This design was run with modified .lib files in place of the original ASAP7 PDK's. Gate delays, capacitances and power were changed (see the excerpt below), so these are not the results of the original ASAP7. The PDK's .lef, .gds and wire RC files are unchanged.

### src/rtl/int_ack_responder.sv
// int_ack_responder
//   Interrupt request/acknowledge responder on the CPU data bus. A level
//   interrupt on interrupt_in moves the block from IDLE to PENDING and raises
//   hwint (if enabled). Software acknowledges by writing the ACK register. The
//   block then waits in ACK_WAIT until the level drops, so a held level never
//   re-triggers. Accepted and spurious acknowledges are counted.
//
// Register map (word aligned, m_addr[1:0] ignored):
//   0x7F20 ACK   : write = acknowledge, read = {30'b0, state}
//   0x7F24 COUNT : accepted acknowledge count (byte writable)
//   0x7F28 SPUR  : spurious acknowledge count (byte writable)
//   0x7F2C EN    : bit0 = interrupt enable
//
// Ports:
//   clk          : clock, rising edge
//   reset        : synchronous active-high reset
//   interrupt_in : external level interrupt request
//   m_addr       : bus byte address
//   m_wdata      : bus write data
//   m_byteen     : per-byte write enables, any bit set = write
//   m_rdata      : combinational read data, 0 when not decoded
//   hwint        : registered interrupt request to CP0
//   hit          : combinational address decode hit
module int_ack_responder (
  input  logic        clk,
  input  logic        reset,
  input  logic        interrupt_in,
  input  logic [31:0] m_addr,
  input  logic [31:0] m_wdata,
  input  logic [3:0]  m_byteen,
  output logic [31:0] m_rdata,
  output logic        hwint,
  output logic        hit
);

  typedef enum logic [1:0] {
    StIdle    = 2'd0,
    StPending = 2'd1,
    StAckWait = 2'd2,
    StBad     = 2'd3
  } state_e;

  localparam logic [29:0] WordAck   = 30'h1FC8;  // 0x7F20
  localparam logic [29:0] WordCount = 30'h1FC9;  // 0x7F24
  localparam logic [29:0] WordSpur  = 30'h1FCA;  // 0x7F28
  localparam logic [29:0] WordEn    = 30'h1FCB;  // 0x7F2C

  state_e      r_state;
  state_e      w_state_next;
  logic [31:0] r_count;
  logic [31:0] r_spur;
  logic        r_en;
  logic        r_hwint;

  logic        w_sel_ack;
  logic        w_sel_count;
  logic        w_sel_spur;
  logic        w_sel_en;
  logic        w_wr;
  logic        w_ack_ok;
  logic        w_ack_spur;
  logic [31:0] w_count_inc;
  logic [31:0] w_spur_inc;
  logic [31:0] w_count_next;
  logic [31:0] w_spur_next;
  logic        w_en_next;
  logic        w_unused_addr;

  assign w_unused_addr = ^m_addr[1:0];

  assign w_sel_ack   = (m_addr[31:2] == WordAck);
  assign w_sel_count = (m_addr[31:2] == WordCount);
  assign w_sel_spur  = (m_addr[31:2] == WordSpur);
  assign w_sel_en    = (m_addr[31:2] == WordEn);
  assign hit         = w_sel_ack | w_sel_count | w_sel_spur | w_sel_en;
  assign w_wr        = |m_byteen;

  // Only an ACK write in PENDING is accepted; any other ACK write is spurious.
  assign w_ack_ok   = w_sel_ack & w_wr & (r_state == StPending);
  assign w_ack_spur = w_sel_ack & w_wr & (r_state != StPending);

  always_comb begin
    w_state_next = r_state;
    unique case (r_state)
      StIdle:    if (interrupt_in) w_state_next = StPending;
      StPending: if (w_ack_ok) w_state_next = StAckWait;
      StAckWait: if (!interrupt_in) w_state_next = StIdle;
      StBad:     w_state_next = StIdle;
    endcase
  end

  // Counters: written bytes win, unwritten bytes take the incremented value.
  assign w_count_inc = r_count + {31'b0, w_ack_ok};
  assign w_spur_inc  = r_spur + {31'b0, w_ack_spur};

  always_comb begin
    w_count_next = w_count_inc;
    w_spur_next  = w_spur_inc;
    for (int b = 0; b < 4; b++) begin
      if (w_sel_count && m_byteen[b]) w_count_next[8*b +: 8] = m_wdata[8*b +: 8];
      if (w_sel_spur && m_byteen[b])  w_spur_next[8*b +: 8]  = m_wdata[8*b +: 8];
    end
  end

  assign w_en_next = (w_sel_en && m_byteen[0]) ? m_wdata[0] : r_en;

  always_ff @(posedge clk) begin
    if (reset) begin
      r_state <= StIdle;
      r_count <= 32'h0;
      r_spur  <= 32'h0;
      r_en    <= 1'b1;
      r_hwint <= 1'b0;
    end else begin
      r_state <= w_state_next;
      r_count <= w_count_next;
      r_spur  <= w_spur_next;
      r_en    <= w_en_next;
      // Uses the enable as it stands before this edge's write.
      r_hwint <= (w_state_next == StPending) & r_en;
    end
  end

  assign hwint = r_hwint;

  // Reads see register values before this edge's update.
  always_comb begin
    m_rdata = 32'h0;
    if (w_sel_ack)        m_rdata = {30'b0, r_state};
    else if (w_sel_count) m_rdata = r_count;
    else if (w_sel_spur)  m_rdata = r_spur;
    else if (w_sel_en)    m_rdata = {31'b0, r_en};
  end

endmodule

### config.mk
export PLATFORM = asap7
export DESIGN_NAME = int_ack_responder
export DESIGN_NICKNAME = d
export VERILOG_FILES = /design/src/rtl/int_ack_responder.sv
export SDC_FILE = /design/constraint.sdc
export NUM_CORES = 1
export LEC_CHECK = 0
export ABC_CLOCK_PERIOD_IN_PS = 175
export BC_NLDM_LIB_FILES = /design/modified/asap7sc7p5t_AO_RVT_FF_nldm_211120.lib /design/modified/asap7sc7p5t_INVBUF_RVT_FF_nldm_220122.lib /design/modified/asap7sc7p5t_OA_RVT_FF_nldm_211120.lib /design/modified/asap7sc7p5t_SIMPLE_RVT_FF_nldm_211120.lib /design/modified/asap7sc7p5t_SEQ_RVT_FF_nldm_220123.lib
export BUFFER_PORTS_ARGS = -buffer_cell BUFx2_ASAP7_75t_R
export CAP_MARGIN = 20
export CORE_MARGIN = 1
export CORE_UTILIZATION = 52
export CORNER = BC
export CTS_CLUSTER_DIAMETER = 20
export DETAILED_ROUTE_END_ITERATION = 12
export HOLD_SLACK_MARGIN = 6.0
export PLACE_DENSITY_LB_ADDON = 0.08
export SYNTH_ARGS = -nofsm -noshare
export SYNTH_HDL_FRONTEND = slang
export SYNTH_SLANG_ARGS = --single-unit
### constraint.sdc
# times in ps, capacitances in fF
create_clock -name clk -period 175 [get_ports clk]
set_input_delay 26.25 -clock clk [delete_from_list [all_inputs] [get_ports clk]]
set_output_delay 26.25 -clock clk [all_outputs]
set_load 0.5 [all_outputs]
### asap7_excerpts/config.mk
# Some lines of asap7/config.mk
# A value set with ?= is a default, which the design's own settings replace.
export DONT_USE_CELLS          = *x1p*_ASAP7* *xp*_ASAP7*
export DONT_USE_CELLS          += SDF* ICG*
export IO_PLACER_H             ?= M4
export IO_PLACER_V             ?= M5
export MIN_ROUTING_LAYER       ?= M2
export MIN_CLK_ROUTING_LAYER   ?= M4
export MAX_ROUTING_LAYER       ?= M7
### asap7_excerpts/tech.lef
# Some lines of asap7/lef/asap7_tech_1x_201209.lef
LAYER M2
  TYPE ROUTING ;
  DIRECTION HORIZONTAL ;
  WIDTH 0.018 ;
  PITCH 0.045 0.036 ;
END M2
LAYER M3
  TYPE ROUTING ;
  DIRECTION VERTICAL ;
  PITCH 0.036 ;
  WIDTH 0.018 ;
END M3
LAYER M4
  TYPE ROUTING ;
  DIRECTION HORIZONTAL ;
  PITCH 0.048 ;
  WIDTH 0.024 ;
END M4
LAYER M5
  TYPE ROUTING ;
  DIRECTION VERTICAL ;
  PITCH 0.048 ;
  WIDTH 0.024 ;
END M5
LAYER M6
  TYPE ROUTING ;
  DIRECTION HORIZONTAL ;
  PITCH 0.064 ;
  WIDTH 0.032 ;
END M6
LAYER M7
  TYPE ROUTING ;
  DIRECTION VERTICAL ;
  PITCH 0.064 ;
  WIDTH 0.032 ;
  TYPE ROUTING ;
  DIRECTION VERTICAL ;
END M7
# Some lines of asap7/lef/asap7sc7p5t_28_R_1x_220121a.lef
SITE asap7sc7p5t
  CLASS CORE ;
  SIZE 0.054 BY 0.270 ;
END asap7sc7p5t
### asap7_excerpts/setRC.tcl
# Some lines of asap7/setRC.tcl
# kohm/um and fF/um, for estimates until the routed wires are extracted.
set_layer_rc -layer M2 -resistance 4.62311E-02 -capacitance 1.84542E-01
set_layer_rc -layer M3 -resistance 3.63251E-02 -capacitance 1.53955E-01
set_layer_rc -layer M4 -resistance 2.03083E-02 -capacitance 1.89434E-01
set_layer_rc -layer M5 -resistance 1.93005E-02 -capacitance 1.71593E-01
set_layer_rc -layer M6 -resistance 1.18619E-02 -capacitance 1.76146E-01
set_layer_rc -layer M7 -resistance 1.25311E-02 -capacitance 1.47030E-01
set_wire_rc -signal -resistance 3.23151E-02 -capacitance 1.73323E-01
set_wire_rc -clock -resistance 5.13971E-02 -capacitance 1.44549E-01
### asap7_excerpts/modified/cells.lib
/* modified .lib: these are not the original PDK's values */
/* Excerpt of the modified library that the flow read. It holds, for a selection of cell families,
   the type with the most total area after synthesis of the first run. Some cells of the worst setup
   path after synthesis of the first run are included. Delay tables are given for some arcs of that
   path, cut to the rows and columns near its slews and loads. The other tables are samples, cut to
   their first index points. All files have the units and conditions of the first. Other cells,
   attributes and tables are omitted. */
/* /design/modified/asap7sc7p5t_AO_RVT_FF_nldm_211120.lib (modified) */
library (asap7sc7p5t_AO_RVT_FF_nldm_211120) {
  delay_model : table_lookup;
  capacitive_load_unit (1,ff);
  leakage_power_unit : "1pW";
  time_unit : "1ps";
  voltage_unit : "1V";
  nom_voltage : 0.77;
  lu_table_template (delay_template_7x7_x1) {
    variable_1 : input_net_transition;
    variable_2 : total_output_net_capacitance;
  }
  cell (AO21x1_ASAP7_75t_R) {
    area : 0.08748;
    pin (Y) {
      direction : output;
      function : "(A1 * A2) + (B)";
      max_capacitance : 46.08;
      timing () {
        related_pin : "A2";
        timing_sense : positive_unate;
        timing_type : combinational;
        cell_rise (delay_template_7x7_x1) {
          index_1 ("5, 10");
          index_2 ("0.72, 1.44");
          values ( \
            "11.5232, 13.6346", \
            "12.8089, 14.9175" \
          );
        }
      }
    }
    pin (A1) {
      direction : input;
      capacitance : 0.527007;
    }
    pin (A2) {
      direction : input;
      capacitance : 0.539047;
    }
    pin (B) {
      direction : input;
      capacitance : 0.539294;
    }
  }
  cell (AOI21x1_ASAP7_75t_R) {
    area : 0.11664;
    leakage_power () {
      value : 129.268;
    }
    pin (Y) {
      direction : output;
      function : "(!A1 * !B) + (!A2 * !B)";
      max_capacitance : 23.04;
    }
    pin (A1) {
      direction : input;
      capacitance : 1.05382;
    }
    pin (A2) {
      direction : input;
      capacitance : 0.926304;
    }
    pin (B) {
      direction : input;
      capacitance : 1.05538;
    }
  }
}
/* /design/modified/asap7sc7p5t_INVBUF_RVT_FF_nldm_220122.lib (modified) */
library (asap7sc7p5t_INVBUF_RVT_FF_nldm_211120) {
  lu_table_template (delay_template_7x7_x1) {
    variable_1 : input_net_transition;
    variable_2 : total_output_net_capacitance;
  }
  cell (BUFx12f_ASAP7_75t_R) {
    area : 0.26244;
    pin (Y) {
      direction : output;
      function : "A";
      max_capacitance : 368.64;
      timing () {
        related_pin : "A";
        timing_sense : positive_unate;
        timing_type : combinational;
        cell_fall (delay_template_7x7_x1) {
          index_1 ("5, 10");
          index_2 ("5.76, 11.52");
          values ( \
            "9.8016, 11.1991", \
            "11.0838, 12.4824" \
          );
        }
      }
    }
    pin (A) {
      direction : input;
      capacitance : 2.83591;
    }
  }
  cell (BUFx2_ASAP7_75t_R) {
    area : 0.0729;
    leakage_power () {
      value : 96.5462;
    }
    pin (Y) {
      direction : output;
      function : "A";
      max_capacitance : 92.16;
    }
    pin (A) {
      direction : input;
      capacitance : 0.628976;
    }
  }
  cell (BUFx6f_ASAP7_75t_R) {
    area : 0.1458;
    pin (Y) {
      direction : output;
      function : "A";
      max_capacitance : 184.32;
      timing () {
        related_pin : "A";
        timing_sense : positive_unate;
        timing_type : combinational;
        cell_fall (delay_template_7x7_x1) {
          index_1 ("10, 20");
          index_2 ("2.88, 5.76, 11.52");
          values ( \
            "10.6921, 11.9873, 14.196", \
            "13.1525, 14.4678, 16.636" \
          );
        }
      }
    }
    pin (A) {
      direction : input;
      capacitance : 1.45314;
    }
  }
  cell (INVx1_ASAP7_75t_R) {
    area : 0.04374;
    leakage_power () {
      value : 50.8813;
    }
    pin (Y) {
      direction : output;
      function : "!A";
      max_capacitance : 46.08;
      timing () {
        related_pin : "A";
        timing_sense : negative_unate;
        timing_type : combinational;
        cell_rise (delay_template_7x7_x1) {
          index_1 ("5, 10, 20");
          index_2 ("0.72, 1.44, 2.88");
          values ( \
            "4.47881, 6.18182, 9.51658", \
            "5.75337, 7.632, 10.9517", \
            "7.55712, 10.0525, 13.9846" \
          );
        }
      }
    }
    pin (A) {
      direction : input;
      capacitance : 0.683716;
    }
  }
}
/* /design/modified/asap7sc7p5t_OA_RVT_FF_nldm_211120.lib (modified) */
library (asap7sc7p5t_OA_RVT_FF_nldm_211120) {
  lu_table_template (delay_template_7x7_x1) {
    variable_1 : input_net_transition;
    variable_2 : total_output_net_capacitance;
  }
  power_lut_template (power_template_7x7_x1) {
    variable_1 : input_transition_time;
    variable_2 : total_output_net_capacitance;
  }
  cell (OAI22x1_ASAP7_75t_R) {
    area : 0.1458;
    leakage_power () {
      value : 138.09;
    }
    pin (Y) {
      direction : output;
      function : "(!A1 * !A2) + (!B1 * !B2)";
      max_capacitance : 46.08;
      timing () {
        related_pin : "A1";
        timing_sense : negative_unate;
        timing_type : combinational;
        cell_rise (delay_template_7x7_x1) {
          index_1 ("5, 10");
          index_2 ("0.72, 1.44");
          values ( \
            "6.52493, 8.26842", \
            "7.48851, 9.22689" \
          );
        }
      }
      internal_power () {
        related_pin : "B2";
        when : "(!A1 * A2 * !B1)";
        rise_power (power_template_7x7_x1) {
          index_1 ("5, 10");
          index_2 ("0.72, 1.44, 2.88");
          values ( \
            "0.282292, 0.283041, 0.28484", \
            "0.277454, 0.277686, 0.280845" \
          );
        }
      }
    }
    pin (A1) {
      direction : input;
      capacitance : 1.08985;
    }
    pin (A2) {
      direction : input;
      capacitance : 1.21502;
    }
    pin (B1) {
      direction : input;
      capacitance : 1.00499;
    }
    pin (B2) {
      direction : input;
      capacitance : 1.13683;
    }
  }
}
/* /design/modified/asap7sc7p5t_SIMPLE_RVT_FF_nldm_211120.lib (modified) */
library (asap7sc7p5t_SIMPLE_RVT_FF_nldm_250407) {
  lu_table_template (delay_template_7x7) {
    variable_1 : input_net_transition;
    variable_2 : total_output_net_capacitance;
  }
  power_lut_template (power_template_7x7) {
    variable_1 : input_transition_time;
    variable_2 : total_output_net_capacitance;
  }
  cell (AND3x1_ASAP7_75t_R) {
    area : 0.08748;
    cell_leakage_power : 54.1651;
    leakage_power () {
      value : 54.1651;
    }
    pin (Y) {
      direction : output;
      function : "(A * B * C)";
      max_capacitance : 46.08;
      timing () {
        related_pin : "A";
        timing_sense : positive_unate;
        timing_type : combinational;
        cell_rise (delay_template_7x7) {
          index_1 ("5, 10");
          index_2 ("0.72, 1.44");
          values ( \
            "10.1017, 11.7435", \
            "10.907, 12.5396" \
          );
        }
      }
    }
    pin (A) {
      direction : input;
      capacitance : 0.653322;
    }
    pin (B) {
      direction : input;
      capacitance : 0.612447;
    }
    pin (C) {
      direction : input;
      capacitance : 0.645417;
    }
  }
  cell (NAND2x1_ASAP7_75t_R) {
    area : 0.08748;
    cell_leakage_power : 97.8506;
    leakage_power () {
      value : 97.8506;
    }
    pin (Y) {
      direction : output;
      function : "(!A) + (!B)";
      max_capacitance : 46.08;
      timing () {
        related_pin : "A";
        timing_sense : negative_unate;
        timing_type : combinational;
        cell_rise (delay_template_7x7) {
          index_1 ("5, 10, 20");
          index_2 ("0.72, 1.44");
          values ( \
            "5.58356, 7.02518", \
            "6.76367, 8.2139", \
            "8.8519, 10.5774" \
          );
        }
      }
    }
    pin (A) {
      direction : input;
      capacitance : 0.873974;
    }
    pin (B) {
      direction : input;
      capacitance : 0.875246;
    }
  }
  cell (NOR2x1_ASAP7_75t_R) {
    area : 0.08748;
    cell_leakage_power : 74.7728;
    leakage_power () {
      value : 74.7728;
    }
    pin (Y) {
      direction : output;
      function : "(!A * !B)";
      max_capacitance : 46.08;
      timing () {
        related_pin : "A";
        timing_sense : negative_unate;
        timing_type : combinational;
        cell_rise (delay_template_7x7) {
          index_1 ("5, 10, 20");
          index_2 ("0.72, 1.44");
          values ( \
            "4.25595, 5.44087", \
            "5.02041, 6.24315", \
            "6.00528, 7.46313" \
          );
        }
      }
    }
    pin (A) {
      direction : input;
      capacitance : 1.14391;
    }
    pin (B) {
      direction : input;
      capacitance : 1.1594;
    }
  }
  cell (OR3x1_ASAP7_75t_R) {
    area : 0.08748;
    pin (Y) {
      direction : output;
      function : "(A) + (B) + (C)";
      max_capacitance : 46.08;
      timing () {
        related_pin : "A";
        timing_sense : positive_unate;
        timing_type : combinational;
        cell_fall (delay_template_7x7) {
          index_1 ("10, 20");
          index_2 ("1.44, 2.88, 5.76");
          values ( \
            "17.864, 21.3569, 27.4169", \
            "20.198, 23.691, 29.7536" \
          );
        }
      }
    }
    pin (A) {
      direction : input;
      capacitance : 0.653695;
    }
    pin (B) {
      direction : input;
      capacitance : 0.613187;
    }
    pin (C) {
      direction : input;
      capacitance : 0.646268;
    }
  }
  cell (OR4x1_ASAP7_75t_R) {
    area : 0.10206;
    cell_leakage_power : 66.9243;
    leakage_power () {
      value : 66.9243;
    }
    pin (Y) {
      direction : output;
      function : "(A) + (B) + (C) + (D)";
      max_capacitance : 46.08;
      timing () {
        related_pin : "A";
        timing_sense : positive_unate;
        timing_type : combinational;
        cell_fall (delay_template_7x7) {
          index_1 ("5, 10");
          index_2 ("0.72, 1.44, 2.88");
          values ( \
            "17.7938, 20.1513, 24.0129", \
            "18.6543, 21.0149, 24.8678" \
          );
        }
      }
      internal_power () {
        related_pin : "D";
        rise_power (power_template_7x7) {
          index_1 ("5, 10, 20");
          index_2 ("0.72, 1.44");
          values ( \
            "0.181127, 0.187024", \
            "0.179558, 0.185553", \
            "0.177554, 0.181752" \
          );
        }
      }
    }
    pin (A) {
      direction : input;
      capacitance : 0.65693;
    }
    pin (B) {
      direction : input;
      capacitance : 0.613645;
    }
    pin (C) {
      direction : input;
      capacitance : 0.612334;
    }
    pin (D) {
      direction : input;
      capacitance : 0.630443;
    }
  }
  cell (XOR2x2_ASAP7_75t_R) {
    area : 0.16038;
    cell_leakage_power : 171.915;
    leakage_power () {
      value : 171.915;
    }
    pin (Y) {
      direction : output;
      function : "(A * !B) + (!A * B)";
      max_capacitance : 92.16;
      timing () {
        related_pin : "B";
        timing_sense : non_unate;
        timing_type : combinational;
        cell_rise (delay_template_7x7) {
          index_1 ("5, 10, 20");
          index_2 ("1.44, 2.88");
          values ( \
            "25.1817, 27.957", \
            "26.9156, 29.6989", \
            "30.0534, 32.8342" \
          );
        }
      }
    }
    pin (A) {
      direction : input;
      capacitance : 0.736911;
    }
    pin (B) {
      direction : input;
      capacitance : 0.800488;
    }
  }
}
/* /design/modified/asap7sc7p5t_SEQ_RVT_FF_nldm_220123.lib (modified) */
library (asap7sc7p5t_SEQ_RVT_FF_nldm_220123) {
  lu_table_template (delay_template_7x7) {
    variable_1 : input_net_transition;
    variable_2 : total_output_net_capacitance;
  }
  power_lut_template (passive_power_template_7x1) {
    variable_1 : input_transition_time;
  }
  cell (DFFHQNx1_ASAP7_75t_R) {
    area : 0.2916;
    leakage_power () {
      value : 138.642;
    }
    pin (QN) {
      direction : output;
      function : "IQN";
      max_capacitance : 46.08;
      timing () {
        related_pin : "CLK";
        timing_sense : non_unate;
        timing_type : rising_edge;
        cell_rise (delay_template_7x7) {
          index_1 ("5, 10, 20");
          index_2 ("0.72, 1.44, 2.88");
          values ( \
            "22.9533, 25.2186, 28.9224", \
            "24.0229, 26.2611, 29.9691", \
            "25.7664, 28.033, 31.7361" \
          );
        }
      }
    }
    pin (CLK) {
      direction : input;
      capacitance : 0.50635;
      internal_power () {
        when : "(!D * !QN)";
        fall_power (passive_power_template_7x1) {
          index_1 ("5, 10");
          values ( \
            "0.635046, 0.62992" \
          );
        }
      }
    }
    pin (D) {
      direction : input;
      capacitance : 0.602709;
    }
    ff (IQN,IQNN) {
      clocked_on : "CLK";
      next_state : "!D";
    }
  }
}
The following results are with the modified .lib, not the original.
---- After elaboration in Yosys (flattened, before gate mapping) ----
Cells that the tools add are included.
word-level totals
  register bits ........................... 68
  bits in latches ......................... 0
  bits in writable memories ............... 0
  ROM bits ................................ 0
  bits of input ports ..................... 71
  output and inout bits ................... 34
  logic and storage cells ................. 50
  memories ................................ 0
cells by class
  add/sub/neg operators ................... 2
  multipliers ............................. 0
  divide/modulo/power cells ............... 0
  $lt $le $gt $ge ......................... 0
  equal/unequal tests ..................... 9
  shift-type cells ........................ 0
  muxes and demuxes ....................... 16
  bitwise logic cells ..................... 7
  reductions and logical operators ........ 11
operators by type and width
  cell                                                                     number
  30-bit by 13-bit equality test with 1-bit output, second input constant  4
  32-bit two-way mux                                                       3
  32-bit by 1-bit adder with 32-bit output                                 2
  8-bit two-way mux                                                        8
  1-bit logical AND                                                        9
  2-bit case mux with 4 select lines                                       1
  2-bit two-way mux                                                        3
  1-bit AND                                                                4
  2-bit by 1-bit equality test with 1-bit output, second input constant    2
  2-bit equality test, second input constant                               2
  4-bit OR reduction                                                       1
  1-bit OR                                                                 3
  2-bit zero test                                                          1
  2-bit by 1-bit != test with 1-bit output, second input constant          1
  1-bit two-way mux                                                        1

---- Depth between registers and ports, before layout ----
Gate-level depths: netlist of the first run.
  depth after elaboration ................. 7
  gate-level depth with buffers ........... 9
  mapped depth without buffers ............ 7

---- Least setup slack after synthesis of the first run ----
No wires, ideal clock.
  kind .................................... input to register
  from .................................... input m_addr[22]
  to ...................................... register r_count[16]
  setup time .............................. 10.2 ps
  data arrival time ....................... 184.7 ps
  required time ........................... 164.8 ps
  setup slack ............................. -19.9 ps
  stages .................................. 8
  buffers on the path ..................... 2
  cells stage by stage .................... OR4x1 -> OR5x2 -> OR3x1 -> BUFx6f -> BUFx12f -> OR4x1 -> XOR2x2 -> AO21x1
between the ends
  longest elaborated chain between the ends .. 5
  elaborated cells between the ends (all ways) .. 7
  classes of those cells .................. 1 x add/sub; 2 x eq/ne; 1 x mux; 2 x bitwise; 1 x reduce/logical
RTL lines
  what                                              RTL line  source
  start, declared                                   28        input logic [31:0] m_addr,
  30-bit by 13-bit equality test with 1-bit output  71        assign w_sel_ack = (m_addr[31:2] == WordAck);
  1-bit AND (2 in a row)                            79        assign w_ack_ok = w_sel_ack & w_wr & (r_state == StPending);
  32-bit by 1-bit adder with 32-bit output          93        assign w_count_inc = r_count + {31'b0, w_ack_ok};
  8-bit two-way mux (*)                             100       if (w_sel_count && m_byteen[b]) w_count_next[8*b +: 8] = m_wdata[8*b +: 8];
  end signal, assigned                              116       r_count <= w_count_next;
  end, declared                                     50        logic [31:0] r_count;
Every way passes the cells marked *; elsewhere a longest branch is shown, timed or not.
A chain may end at the register's enable or synchronous reset.

---- Worst setup path in the final report of the first run ----
  from .................................... input m_addr[20]
  to ...................................... output m_rdata[23]
between the ends
  longest elaborated chain between the ends .. 4
  elaborated cells between the ends (all ways) .. 6
  classes of those cells .................. 3 x eq/ne; 3 x mux
RTL lines
  what                                              RTL line  source
  30-bit by 13-bit equality test with 1-bit output  73        assign w_sel_spur = (m_addr[31:2] == WordSpur);
  32-bit two-way mux                                131       else if (w_sel_spur) m_rdata = r_spur;
  32-bit two-way mux                                130       else if (w_sel_count) m_rdata = r_count;
  32-bit two-way mux (*)                            129       if (w_sel_ack) m_rdata = {30'b0, r_state};
  end, declared                                     31        output logic [31:0] m_rdata,
Marks and branches as above.

---- Use of the excerpt's cells after synthesis of the first run ----
cells by type
  library cell                   number  area of all instances (µm²)
  DFFHQNx1                       68      19.829
  OR4x1                          53      5.409
  OAI22x1                        34      4.957
  NOR2x1                         53      4.636
  OR3x1                          50      4.374
  AND3x1                         43      3.762
  NAND2x1                        32      2.799
  BUFx2                          35      2.552
  INVx1                          43      1.881
  AOI21x1                        16      1.866
  AO21x1                         18      1.575
  XOR2x2                         6       0.962
  BUFx6f                         2       0.292
  BUFx12f                        1       0.262
  types not in the excerpt (20)  205     23.153
  all cells                      659     78.309

---- Cell delays on the worst setup path before layout of the first run ----
No wires, ideal clock.
launch
  kind .................................... input to register
  arrival at the input port ............... 26.2 ps
arc by arc
  library cell  arc      edge in and out  input transition (ps)  fanout  load capacitance (fF)  cell delay (ps)  arrival at the output (ps)
  OR4x1         D -> Y   fall -> fall     0.0                    1       0.56                   19.7             46.0
  OR5x2         E -> Y   fall -> fall     7.5                    6       4.51                   37.7             83.7
  OR3x1         A -> Y   fall -> fall     18.3                   2       2.06                   21.3             105.0
  BUFx6f        A -> Y   fall -> fall     12.5                   10      8.43                   13.6             118.7
  BUFx12f       A -> Y   fall -> fall     8.5                    10      8.94                   11.5             130.1
  OR4x1         A -> Y   fall -> fall     6.5                    1       0.80                   18.3             148.4
  XOR2x2        B -> Y   fall -> rise     8.5                    1       0.54                   24.6             173.1
  AO21x1        A2 -> Y  rise -> rise     6.8                    1       0.60                   11.6             184.7
at the end point
  data arrival time ....................... 184.7 ps
  required time ........................... 164.8 ps
  setup slack ............................. -19.9 ps

The following results are with the modified .lib, not the original.
==> flow_metrics.env, run 1 <==
export IMPL_syn_area_um2=78.3
export IMPL_cpMaxStageDelayCell="OR3x2"
export IMPL_crit_fanout=8
export IMPL_crit_path_end_kind="output port"
export IMPL_critPathTopFamily="simple AND/OR/NAND/NOR gates"
export IMPL_dr_first_iter_drc_count=249
export IMPL_min_period_over_period=1.11
export IMPL_route_vias_total=7696
export IMPL_timing_rr_start="r_count[15]"
export IMPL_rows=45
export IMPL_cp_required_ps=149
export IMPL_grt_max_degree=73
export IMPL_clk_latency_ps=38
export IMPL_m4_length_um=289
export IMPL_rr_worst_depth=7
export IMPL_seqCellArea_um2=19.8
export IMPL_syn_to_final_growth_pct=28.9
export IMPL_tightest_slew_ps=102
export IMPL_initial_core_util=0.528
export IMPL_holdPathStages=3
export IMPL_max_cap_violations=0
export IMPL_setup_tns_ps=-484
export IMPL_yosysSeqAreaShare=0.253
export IMPL_timing_hold_violations_final=0
export IMPL_place_area_um2=95.9
export IMPL_whs_endpoint="r_count[16]"
export IMPL_synth_nets=730
export IMPL_die_h_um=14.3
export IMPL_nFillCells=798
export IMPL_ant_nets=0
export IMPL_cts_root_buf="BUFx4"
export IMPL_rsz0062_at_grt="true"
export IMPL_syn_avg_cell_area_um2=0.119
export IMPL_outcome="complete, but fails checks"
export IMPL_rr_endpoint="r_count[22]"
export IMPL_diodes=0
export IMPL_m3WireLength_mm=1.07
export IMPL_p_leak_uw=0.0829
export IMPL_whs_ps=9.38
export IMPL_p_per_area_nw_per_um2=9630
export IMPL_design_area_um2=101
export IMPL_cp_arrival_ps=168
export IMPL_max_slew_margin_rel=0.681
export IMPL_dpl_hpwl_mm=1.69
export IMPL_track_usage=0.130
export IMPL_synth_cells=659
export IMPL_grt_pass1_vias=6926
export IMPL_num_io_pins=105
export IMPL_drt_vias_per_instance=8.00
export IMPL_fp_dieArea_um2=204
export IMPL_final_common_cell="BUFx3"
export IMPL_r2r_slack_ps=-2
export IMPL_synth_top_cell_by_area="DFFHQNx1"
export IMPL_cts_sinks=68
export IMPL_overflow=0
export IMPL_cts_tree="done"
export IMPL_clkTransAtPathRegs_ps=13
export IMPL_layout_setup_ws_ps=-18.8
export IMPL_ir_drop_uv=2810
export IMPL_route_detailed_drc=0
export IMPL_dr_pass1_iters=4
export IMPL_violations="setup timing"
export IMPL_fin_total_pwr_uw=972
export IMPL_hp_class="in -> reg"
export IMPL_io_buffers=102
export IMPL_grt_pass1_wl_mm=3.45
export IMPL_critPathMaxStageDelay_ps=33
export IMPL_ys_ff_latch=68
export IMPL_fin_worst_skew_ps=2.31
export IMPL_drt_m2_wl_um=805
export IMPL_wl_per_cell_um=2.31
export IMPL_start_kind="input pin"
export IMPL_preCtsSetupSlack_ps=-34.4
export IMPL_layout_drive_gt1_share=0.428
export IMPL_multi_input_area_um2=53.1
export IMPL_yosysUniqueCellTypes=34
export IMPL_synth_area_leaders="DFFHQNx1, OR4x1, OAI22x1, NOR2x1, OR3x1"
export IMPL_setup_violations=34
export IMPL_period_needed_ps=194
export IMPL_gp_congestion=0.580
export IMPL_slew_violations=0
export IMPL_crit_type="in -> out"
export IMPL_h_tree_depth=3
export IMPL_clk_path_buf_depth=2
export IMPL_highest_layer="M5"
export IMPL_cts_made_buffers=9
export IMPL_layout_common_cells="BUFx3, BUFx2, DFFHQNx1"
export IMPL_synth_top_area_share=0.253
export IMPL_crit_top_cell="BUFx6f"
export IMPL_fp_dieW_um=14.3
export IMPL_fin_nets=939
export IMPL_fmax_mhz=5160
export IMPL_wirelength_mm=2.23
export IMPL_path_cells="BUFx6f > OR4x1 > OR5x1 > NOR2x1 > NAND2x1 > OR3x2 > BUFx6f > OAI22x1 > BUFx3"
export IMPL_core_um2=148
export IMPL_path_buf_inv=3
export IMPL_yosys_warnings=1
export IMPL_min_from="m_wdata[16]"
## Yosys cell counts
| cell | n |
|---|---|
| AND2x2 | 24 |
| AND3x1 | 43 |
| AND4x1 | 8 |
| AND5x1 | 16 |
| AO21x1 | 18 |
| AO221x1 | 11 |
| AO22x1 | 6 |
| AO32x1 | 2 |
| AOI211x1 | 6 |
| AOI21x1 | 16 |
| BUFx12f | 1 |
| BUFx2 | 35 |
| BUFx3 | 7 |
| BUFx4f | 1 |
| BUFx6f | 2 |
| DFFHQNx1 | 68 |
| INVx1 | 43 |
| NAND2x1 | 32 |
| NAND3x1 | 1 |
| NOR2x1 | 53 |
| NOR3x1 | 4 |
| OA211x2 | 13 |
| OA21x2 | 25 |
| OA22x2 | 6 |
| OAI21x1 | 10 |
| OAI22x1 | 34 |
| OR2x2 | 28 |
| OR2x6 | 1 |
| OR3x1 | 50 |
| OR4x1 | 53 |
| OR5x1 | 30 |
| OR5x2 | 1 |
| XNOR2x2 | 5 |
| XOR2x2 | 6 |
## sequential cells by signal, indices dropped and copies added (netlist names)
| signal | count |
|---|---|
| hwint | 1 |
| r_count | 32 |
| r_en | 1 |
| r_spur | 32 |
| r_state | 2 |
## cells by family after synthesis
group           Yosys count  share of synthesized area
flops                    68                      0.253
simple gates            344                      0.419
xor+xnor                 11                     0.0225
buf+inv                  89                     0.0730
compound gates          147                      0.232
## layer usage
metal | GRT usage | up-vias
M7 | 0 | -
M6 | 0 | 0
M5 | 0.0337 | 0
M4 | 0.0346 | 64
M3 | 0.259 | 602
M2 | 0.304 | 4123
M1 | - | 2907
## worst max-delay path by stage
stage	from	to	slack, ps	cells after the start
finish	m_addr[20]	m_rdata[23]	-19	9
detailed placement	m_addr[23]	r_spur[6]	-34	9
global route	m_addr[20]	m_rdata[23]	-22	9
floorplan	m_addr[23]	r_count[16]	-19	8
global placement	m_addr[23]	r_spur[6]	-32	9
CTS	m_addr[20]	m_rdata[21]	-17	9
## power by group
group          switching, µW  internal [µW]  leakage [µW]
registers               1.19            510        0.0103
logic                   60.2           34.5        0.0707
clock network            226            139       0.00187
total                    287            684        0.0829
## layout make-up
| type | instances | share of cell area |
|---|---|---|
| sequential | 68 | 0.197 |
| inverter | 43 | 0.0186 |
| clock buffer | 13 | 0.0178 |
| clock inverter | 2 | 0.00159 |
| timing repair buffer | 244 | 0.213 |
| multi-input combinational | 502 | 0.526 |
| tap | 90 | 0.0260 |
## worst register-to-register path, stage delays in order, from the launching register on
cell and delay, ps:
DFFHQNx1 28, OR3x1 20, BUFx3 13, OR5x1 32, OR5x1 32, NOR2x1 11, XNOR2x2 27, AO21x1 13
## metrics by stage
step                      std cells   util
final                           962  0.681
after global routing            962  0.681
after CTS                       954  0.676
after detailed placement        922  0.647
after global placement          922  0.647
after floorplan                 659      -
## timing repair
item | CTS | global route
pin swaps | 25 | 16
cloned | 3 | 0
hold endpoints to repair | 18 | 2
hold buffers | 14 | 2
endpoints found under the setup margin | 34 | 39
setup buffers | 0 | 6
gates resized for setup | 49 | 0
No activity file was read; power rests on OpenSTA's default activity.
==> run 2, diff against run 1 <==
--- a/config.mk
+++ b/config.mk
@@ -16,6 +16,7 @@
 export DETAILED_ROUTE_END_ITERATION = 12
 export HOLD_SLACK_MARGIN = 6.0
 export PLACE_DENSITY_LB_ADDON = 0.08
+export SKIP_CTS_REPAIR_TIMING = 1
 export SYNTH_ARGS = -nofsm -noshare
 export SYNTH_HDL_FRONTEND = slang
 export SYNTH_SLANG_ARGS = --single-unit
The following results are with the modified .lib, not the original.
==> run 2 against run 1 <==
The run still ends with setup timing unresolved. Maximum frequency grew 2.6%. Via count shrank 1.2%. Critical path depth is the same. Flip-flop and latch count is the same. Final area shrank 0.20%. Sequential power is essentially flat. Final cell count shrank 0.10%. Clock skew grew 0.30 ps. Global-route usage shrank 0.25 points. Worst setup slack gained 4.9 ps. Critical path type unchanged. Highest routed layer unchanged.
==> flow_metrics.env, run 2 (same netlist as run 1, synthesis figures left out) <==
export IMPL_outcome="complete, but fails checks"
export IMPL_violations="setup timing"
export IMPL_gp_congestion=0.580
export IMPL_crit_cells=9
export IMPL_cp_arrival_ps=163
export IMPL_rows=45
export IMPL_path_cells="BUFx6f > OR4x1 > OR5x1 > NOR2x1 > NAND2x1 > OR3x2 > BUFx4f > OAI22x1 > BUFx2"
export IMPL_drt_vias_per_instance=7.91
export IMPL_rsz0062_at_grt="true"
export IMPL_setup_violations=33
export IMPL_num_io_pins=105
export IMPL_grt_max_degree=73
export IMPL_fin_nets=938
export IMPL_h_tree_depth=3
export IMPL_syn_to_final_growth_pct=28.6
export IMPL_p_per_area_nw_per_um2=9640
export IMPL_clk_path_buf_depth=2
export IMPL_wirelength_mm=2.23
export IMPL_grt_pass1_vias=6878
export IMPL_final_common_cell="BUFx3"
export IMPL_max_cap_violations=0
export IMPL_largestRegisters="r_count (32), r_spur (32), r_state (2)"
export IMPL_timing_rr_start="r_count[15]"
export IMPL_seqCellArea_um2=19.8
export IMPL_critPathTopFamily="simple AND/OR/NAND/NOR gates"
export IMPL_crit_fanout=5
export IMPL_cts_made_buffers=9
export IMPL_nFillCells=800
export IMPL_start_kind="input pin"
export IMPL_slew_violations=0
export IMPL_crit_start="m_addr[27]"
export IMPL_cts_root_buf="BUFx4"
export IMPL_diodes=0
export IMPL_min_period_over_period=1.08
export IMPL_clk_latency_ps=38
export IMPL_layout_drive_gt1_share=0.427
export IMPL_fmax_mhz=5290
export IMPL_max_slew_margin_rel=0.700
export IMPL_io_buffers=102
export IMPL_crit_path_end="m_rdata[27]"
export IMPL_period_needed_ps=189
export IMPL_clkTransAtPathRegs_ps=13
export IMPL_ant_nets=0
export IMPL_fin_total_pwr_uw=970
export IMPL_ir_drop_uv=2790
export IMPL_cp_required_ps=149
export IMPL_p_leak_uw=0.0825
export IMPL_multi_input_area_um2=53.1
export IMPL_crit_path_end_kind="output port"
export IMPL_dr_pass1_iters=4
export IMPL_fp_dieArea_um2=204
export IMPL_route_vias_total=7603
export IMPL_path_buf_inv=3
export IMPL_layout_setup_ws_ps=-13.9
export IMPL_core_um2=148
export IMPL_tightest_slew_ps=96.0
export IMPL_rr_endpoint="r_count[22]"
export IMPL_die_h_um=14.3
export IMPL_track_usage=0.128
export IMPL_cts_sinks=68
export IMPL_preCtsSetupSlack_ps=-34.4
export IMPL_crit_type="in -> out"
export IMPL_hp_class="in -> reg"
export IMPL_wl_per_cell_um=2.32
export IMPL_layout_common_cells="BUFx3, BUFx2, DFFHQNx1"
export IMPL_fin_worst_skew_ps=2.61
export IMPL_setup_tns_ps=-377
export IMPL_rr_worst_depth=7
export IMPL_critPathMaxStageDelay_ps=30
export IMPL_cpMaxStageDelayCell="OR3x2"
export IMPL_fp_dieW_um=14.3
export IMPL_grt_pass1_wl_mm=3.39
export IMPL_cts_tree="done"
export IMPL_overflow=0
export IMPL_initial_core_util=0.528
export IMPL_dpl_hpwl_mm=1.69
export IMPL_final_util=0.679
export IMPL_dr_first_iter_drc_count=244
export IMPL_whs_ps=8.69
export IMPL_r2r_slack_ps=-2
export IMPL_timing_hold_violations_final=0
export IMPL_route_detailed_drc=0
-- run 2: cell types whose count changed in the layout (fill, tap and decap cells not counted), sizes merged --
cell / previous run / this run
BUF: 257 / 256
-- run 2: layer usage --
metal  vias to the layer above  global-route usage  wire (µm)
M2                        4028               0.301        813
M3                         600               0.251       1070
M6                           0                   0          0
M7                           -                   0          0
M4                          70              0.0340        285
M5                           0              0.0349         62
M1                        2905                   -          -
-- run 2: layout make-up --
cell class | count | area share
Multi-Input combinational cell | 502 | 0.527
Timing Repair Buffer | 243 | 0.211
Sequential cell | 68 | 0.197
Tap cell | 90 | 0.0261
Inverter | 43 | 0.0187
Clock buffer | 13 | 0.0178
Clock inverter | 2 | 0.00159
-- run 2: worst min-delay path by stage --
| stage | cells after the start | to | slack, ps | from |
|---|---|---|---|---|
| 6_report | 3 | r_count[16] | 9 | m_wdata[16] |
| 3_5_place_dp | 2 | hwint | 29 | r_en |
| 3_3_place_gp | 2 | hwint | 30 | r_en |
| 5_1_grt | 3 | r_count[23] | 8 | m_wdata[23] |
| 4_1_cts | 3 | r_count[4] | 0.2 | m_wdata[4] |
| 2_1_floorplan | 2 | hwint | 28 | r_en |
-- run 2: worst min-delay path, delay by kind of cell --
kind	cells	cell delay (ps)
simple gates	1	7
buf+inv	1	9
compound gates	1	11
-- run 2: where the power goes --
part | internal, µW | leakage, µW | switching, µW
clock network | 139 | 0.00187 | 225
logic | 34.3 | 0.0703 | 60.2
registers | 510 | 0.0103 | 1.19
-- run 2: per-stage QoR --
step / cells / instance area (µm²)
floorplan: 659 / 78.8
CTS: 937 / 97.8
global placement: 922 / 95.9
global route: 961 / 101
finish: 961 / 101
detailed placement: 922 / 95.9
==> run 3, diff against run 2 <==
--- a/config.mk
+++ b/config.mk
@@ -16,6 +16,7 @@
 export DETAILED_ROUTE_END_ITERATION = 12
 export HOLD_SLACK_MARGIN = 6.0
 export PLACE_DENSITY_LB_ADDON = 0.08
+export RECOVER_POWER = 50
 export SKIP_CTS_REPAIR_TIMING = 1
 export SYNTH_ARGS = -nofsm -noshare
 export SYNTH_HDL_FRONTEND = slang
The following results are with the modified .lib, not the original.
==> run 3 against run 2 <==
The run still ends with setup timing unresolved. Sequential share of layout area about the same. Final area barely moved. Routed wire length hardly changed. Core utilization about the same. Clock power hardly changed. Via count barely moved. Non-clock buffer count unchanged. Maximum frequency barely moved. Global-route usage did not move. First-iteration DRC count unchanged. Clock skew barely moved. Critical path type unchanged. Highest routed layer unchanged.
==> flow_metrics.env, run 3 (same netlist as run 1, synthesis figures left out) <==
export IMPL_critPathTopFamily="simple AND/OR/NAND/NOR gates"
export IMPL_die_h_um=14.3
export IMPL_r2r_slack_ps=-2
export IMPL_clkTransAtPathRegs_ps=13
export IMPL_setup_tns_ps=-398
export IMPL_gp_congestion=0.580
export IMPL_num_io_pins=105
export IMPL_layout_common_cells="BUFx3, BUFx2, DFFHQNx1"
export IMPL_p_int_uw=684
export IMPL_fp_dieW_um=14.3
export IMPL_period_needed_ps=189
export IMPL_cts_sinks=68
export IMPL_cpMaxStageDelayCell="OR3x2"
export IMPL_crit_start="m_addr[27]"
export IMPL_setup_violations=37
export IMPL_min_period_over_period=1.08
export IMPL_power_frac_seq=0.527
export IMPL_layout_setup_ws_ps=-13.9
export IMPL_use_m2=0.301
export IMPL_io_buffers=102
export IMPL_drt_vias_per_instance=7.91
export IMPL_p_leak_uw=0.0823
export IMPL_dpl_hpwl_mm=1.69
export IMPL_cts_made_buffers=9
export IMPL_fin_nets=938
export IMPL_final_util=0.679
export IMPL_timing_rr_start="r_count[15]"
export IMPL_p_switching_uw=286
export IMPL_p_clk_frac=0.376
export IMPL_route_detailed_drc=0
export IMPL_hp_class="in -> reg"
export IMPL_combPwrFrac=0.097
export IMPL_slew_violations=0
export IMPL_outcome="complete, but fails checks"
export IMPL_rows=45
export IMPL_m3WireLength_mm=1.07
export IMPL_grt_pass1_wl_mm=3.39
export IMPL_cts_tree="done"
export IMPL_crit_fanout=5
export IMPL_crit_type="in -> out"
export IMPL_dr_pass1_iters=4
export IMPL_track_usage=0.128
export IMPL_core_um2=148
export IMPL_route_vias_total=7599
export IMPL_fp_dieArea_um2=204
export IMPL_m3_usage=0.251
export IMPL_final_common_cell="BUFx3"
export IMPL_switching_share=0.295
export IMPL_largestRegisters="r_count (32), r_spur (32), r_state (2)"
export IMPL_start_kind="input pin"
export IMPL_crit_cells=9
export IMPL_drt_m2_wl_um=812
export IMPL_max_slew_margin_rel=0.701
export IMPL_layout_drive_gt1_share=0.427
export IMPL_clk_path_buf_depth=2
export IMPL_cp_arrival_ps=163
export IMPL_rr_endpoint="r_count[22]"
export IMPL_grt_max_degree=73
export IMPL_overflow=0
export IMPL_cp_required_ps=149
export IMPL_path_buf_inv=3
export IMPL_timing_hold_violations_final=0
export IMPL_path_cells="BUFx6f > OR4x1 > OR5x1 > NOR2x1 > NAND2x1 > OR3x2 > BUFx4f > OAI22x1 > BUFx2"
export IMPL_rr_worst_depth=7
export IMPL_crit_path_end="m_rdata[27]"
export IMPL_diodes=0
export IMPL_m4_length_um=287
export IMPL_h_tree_depth=3
export IMPL_violations="setup timing"
export IMPL_ant_nets=0
export IMPL_max_cap_violations=0
export IMPL_fin_worst_skew_ps=2.61
export IMPL_syn_to_final_growth_pct=28.5
export IMPL_ir_drop_uv=2790
export IMPL_wl_per_cell_um=2.32
export IMPL_rsz0062_at_grt="true"
export IMPL_clk_latency_ps=38
export IMPL_tightest_slew_ps=95.8
export IMPL_critPathMaxStageDelay_ps=30
export IMPL_p_per_area_nw_per_um2=9640
export IMPL_cts_root_buf="BUFx4"
export IMPL_dr_first_iter_drc_count=244
export IMPL_grt_pass1_vias=6878
export IMPL_crit_path_end_kind="output port"
export IMPL_busiest_layer="M2"
export IMPL_initial_core_util=0.528
export IMPL_fmax_mhz=5290
export IMPL_gr_usage_m4=0.0340
export IMPL_wirelength_mm=2.23
## run 3: cell count changes in the layout (fill, tap and decap cells not counted)
cell	before	now
BUFx2	90	93
BUFx3	131	128
## run 3: worst min path at each step
| stage | from | to | slack (ps) | cells past startpoint |
|---|---|---|---|---|
| 2_1_floorplan | r_en | hwint | 28 | 2 |
| 3_3_place_gp | r_en | hwint | 30 | 2 |
| 3_5_place_dp | r_en | hwint | 29 | 2 |
| 4_1_cts | m_wdata[4] | r_count[4] | 0.2 | 3 |
| 5_1_grt | m_wdata[23] | r_count[23] | 8 | 3 |
| 6_report | m_wdata[16] | r_count[16] | 9 | 3 |
## run 3: power by group through the flow
| stage | registers, µW | clock network, µW | logic [µW] |
|---|---|---|---|
| 5_1_grt | 511 | 386 | 99.2 |
| 2_1_floorplan | 528 | 0 | 44.3 |
| 6_report | 511 | 365 | 94.6 |
| 4_1_cts | 512 | 365 | 87.3 |
| 3_3_place_gp | 528 | 0 | 86.1 |
| 3_5_place_dp | 528 | 0 | 87.1 |
## run 3: worst register-to-register path: cells and delay by family (launching register included)
family          cells  stage delay [ps]
buf+inv             1               13
flops               1               27
compound gates      1               13
simple gates        4               95
xor+xnor            1               27
## run 3: through the flow
step	total power (µW)	std cells	instance area, µm²	hold WS [ps]	setup slack [ps]
final	970	961	101	8.58	-13.9
after global routing	996	961	101	7.50	-18.1
after CTS	964	937	97.8	0.235	-22.6
after detailed placement	615	922	95.9	29.4	-34.4
after global placement	614	922	95.9	29.7	-32.1
after floorplan	572	659	78.8	27.9	-18.7
## run 3: cell type report
class                           instances  area, µm²
Clock buffer                           13       1.79
Clock inverter                          2      0.160
Timing Repair Buffer                  243       21.2
Multi-Input combinational cell        502       53.1
Sequential cell                        68       19.8
Fill cell                             799       47.6
Tap cell                               90       2.62
Inverter                               43       1.88
## run 3: layer usage
layer,vias up,part of all wire
M4,70,0.13
M1,2905,-
M2,4025,0.36
M3,599,0.48
M6,0,0
M5,0,0.028
M7,-,0
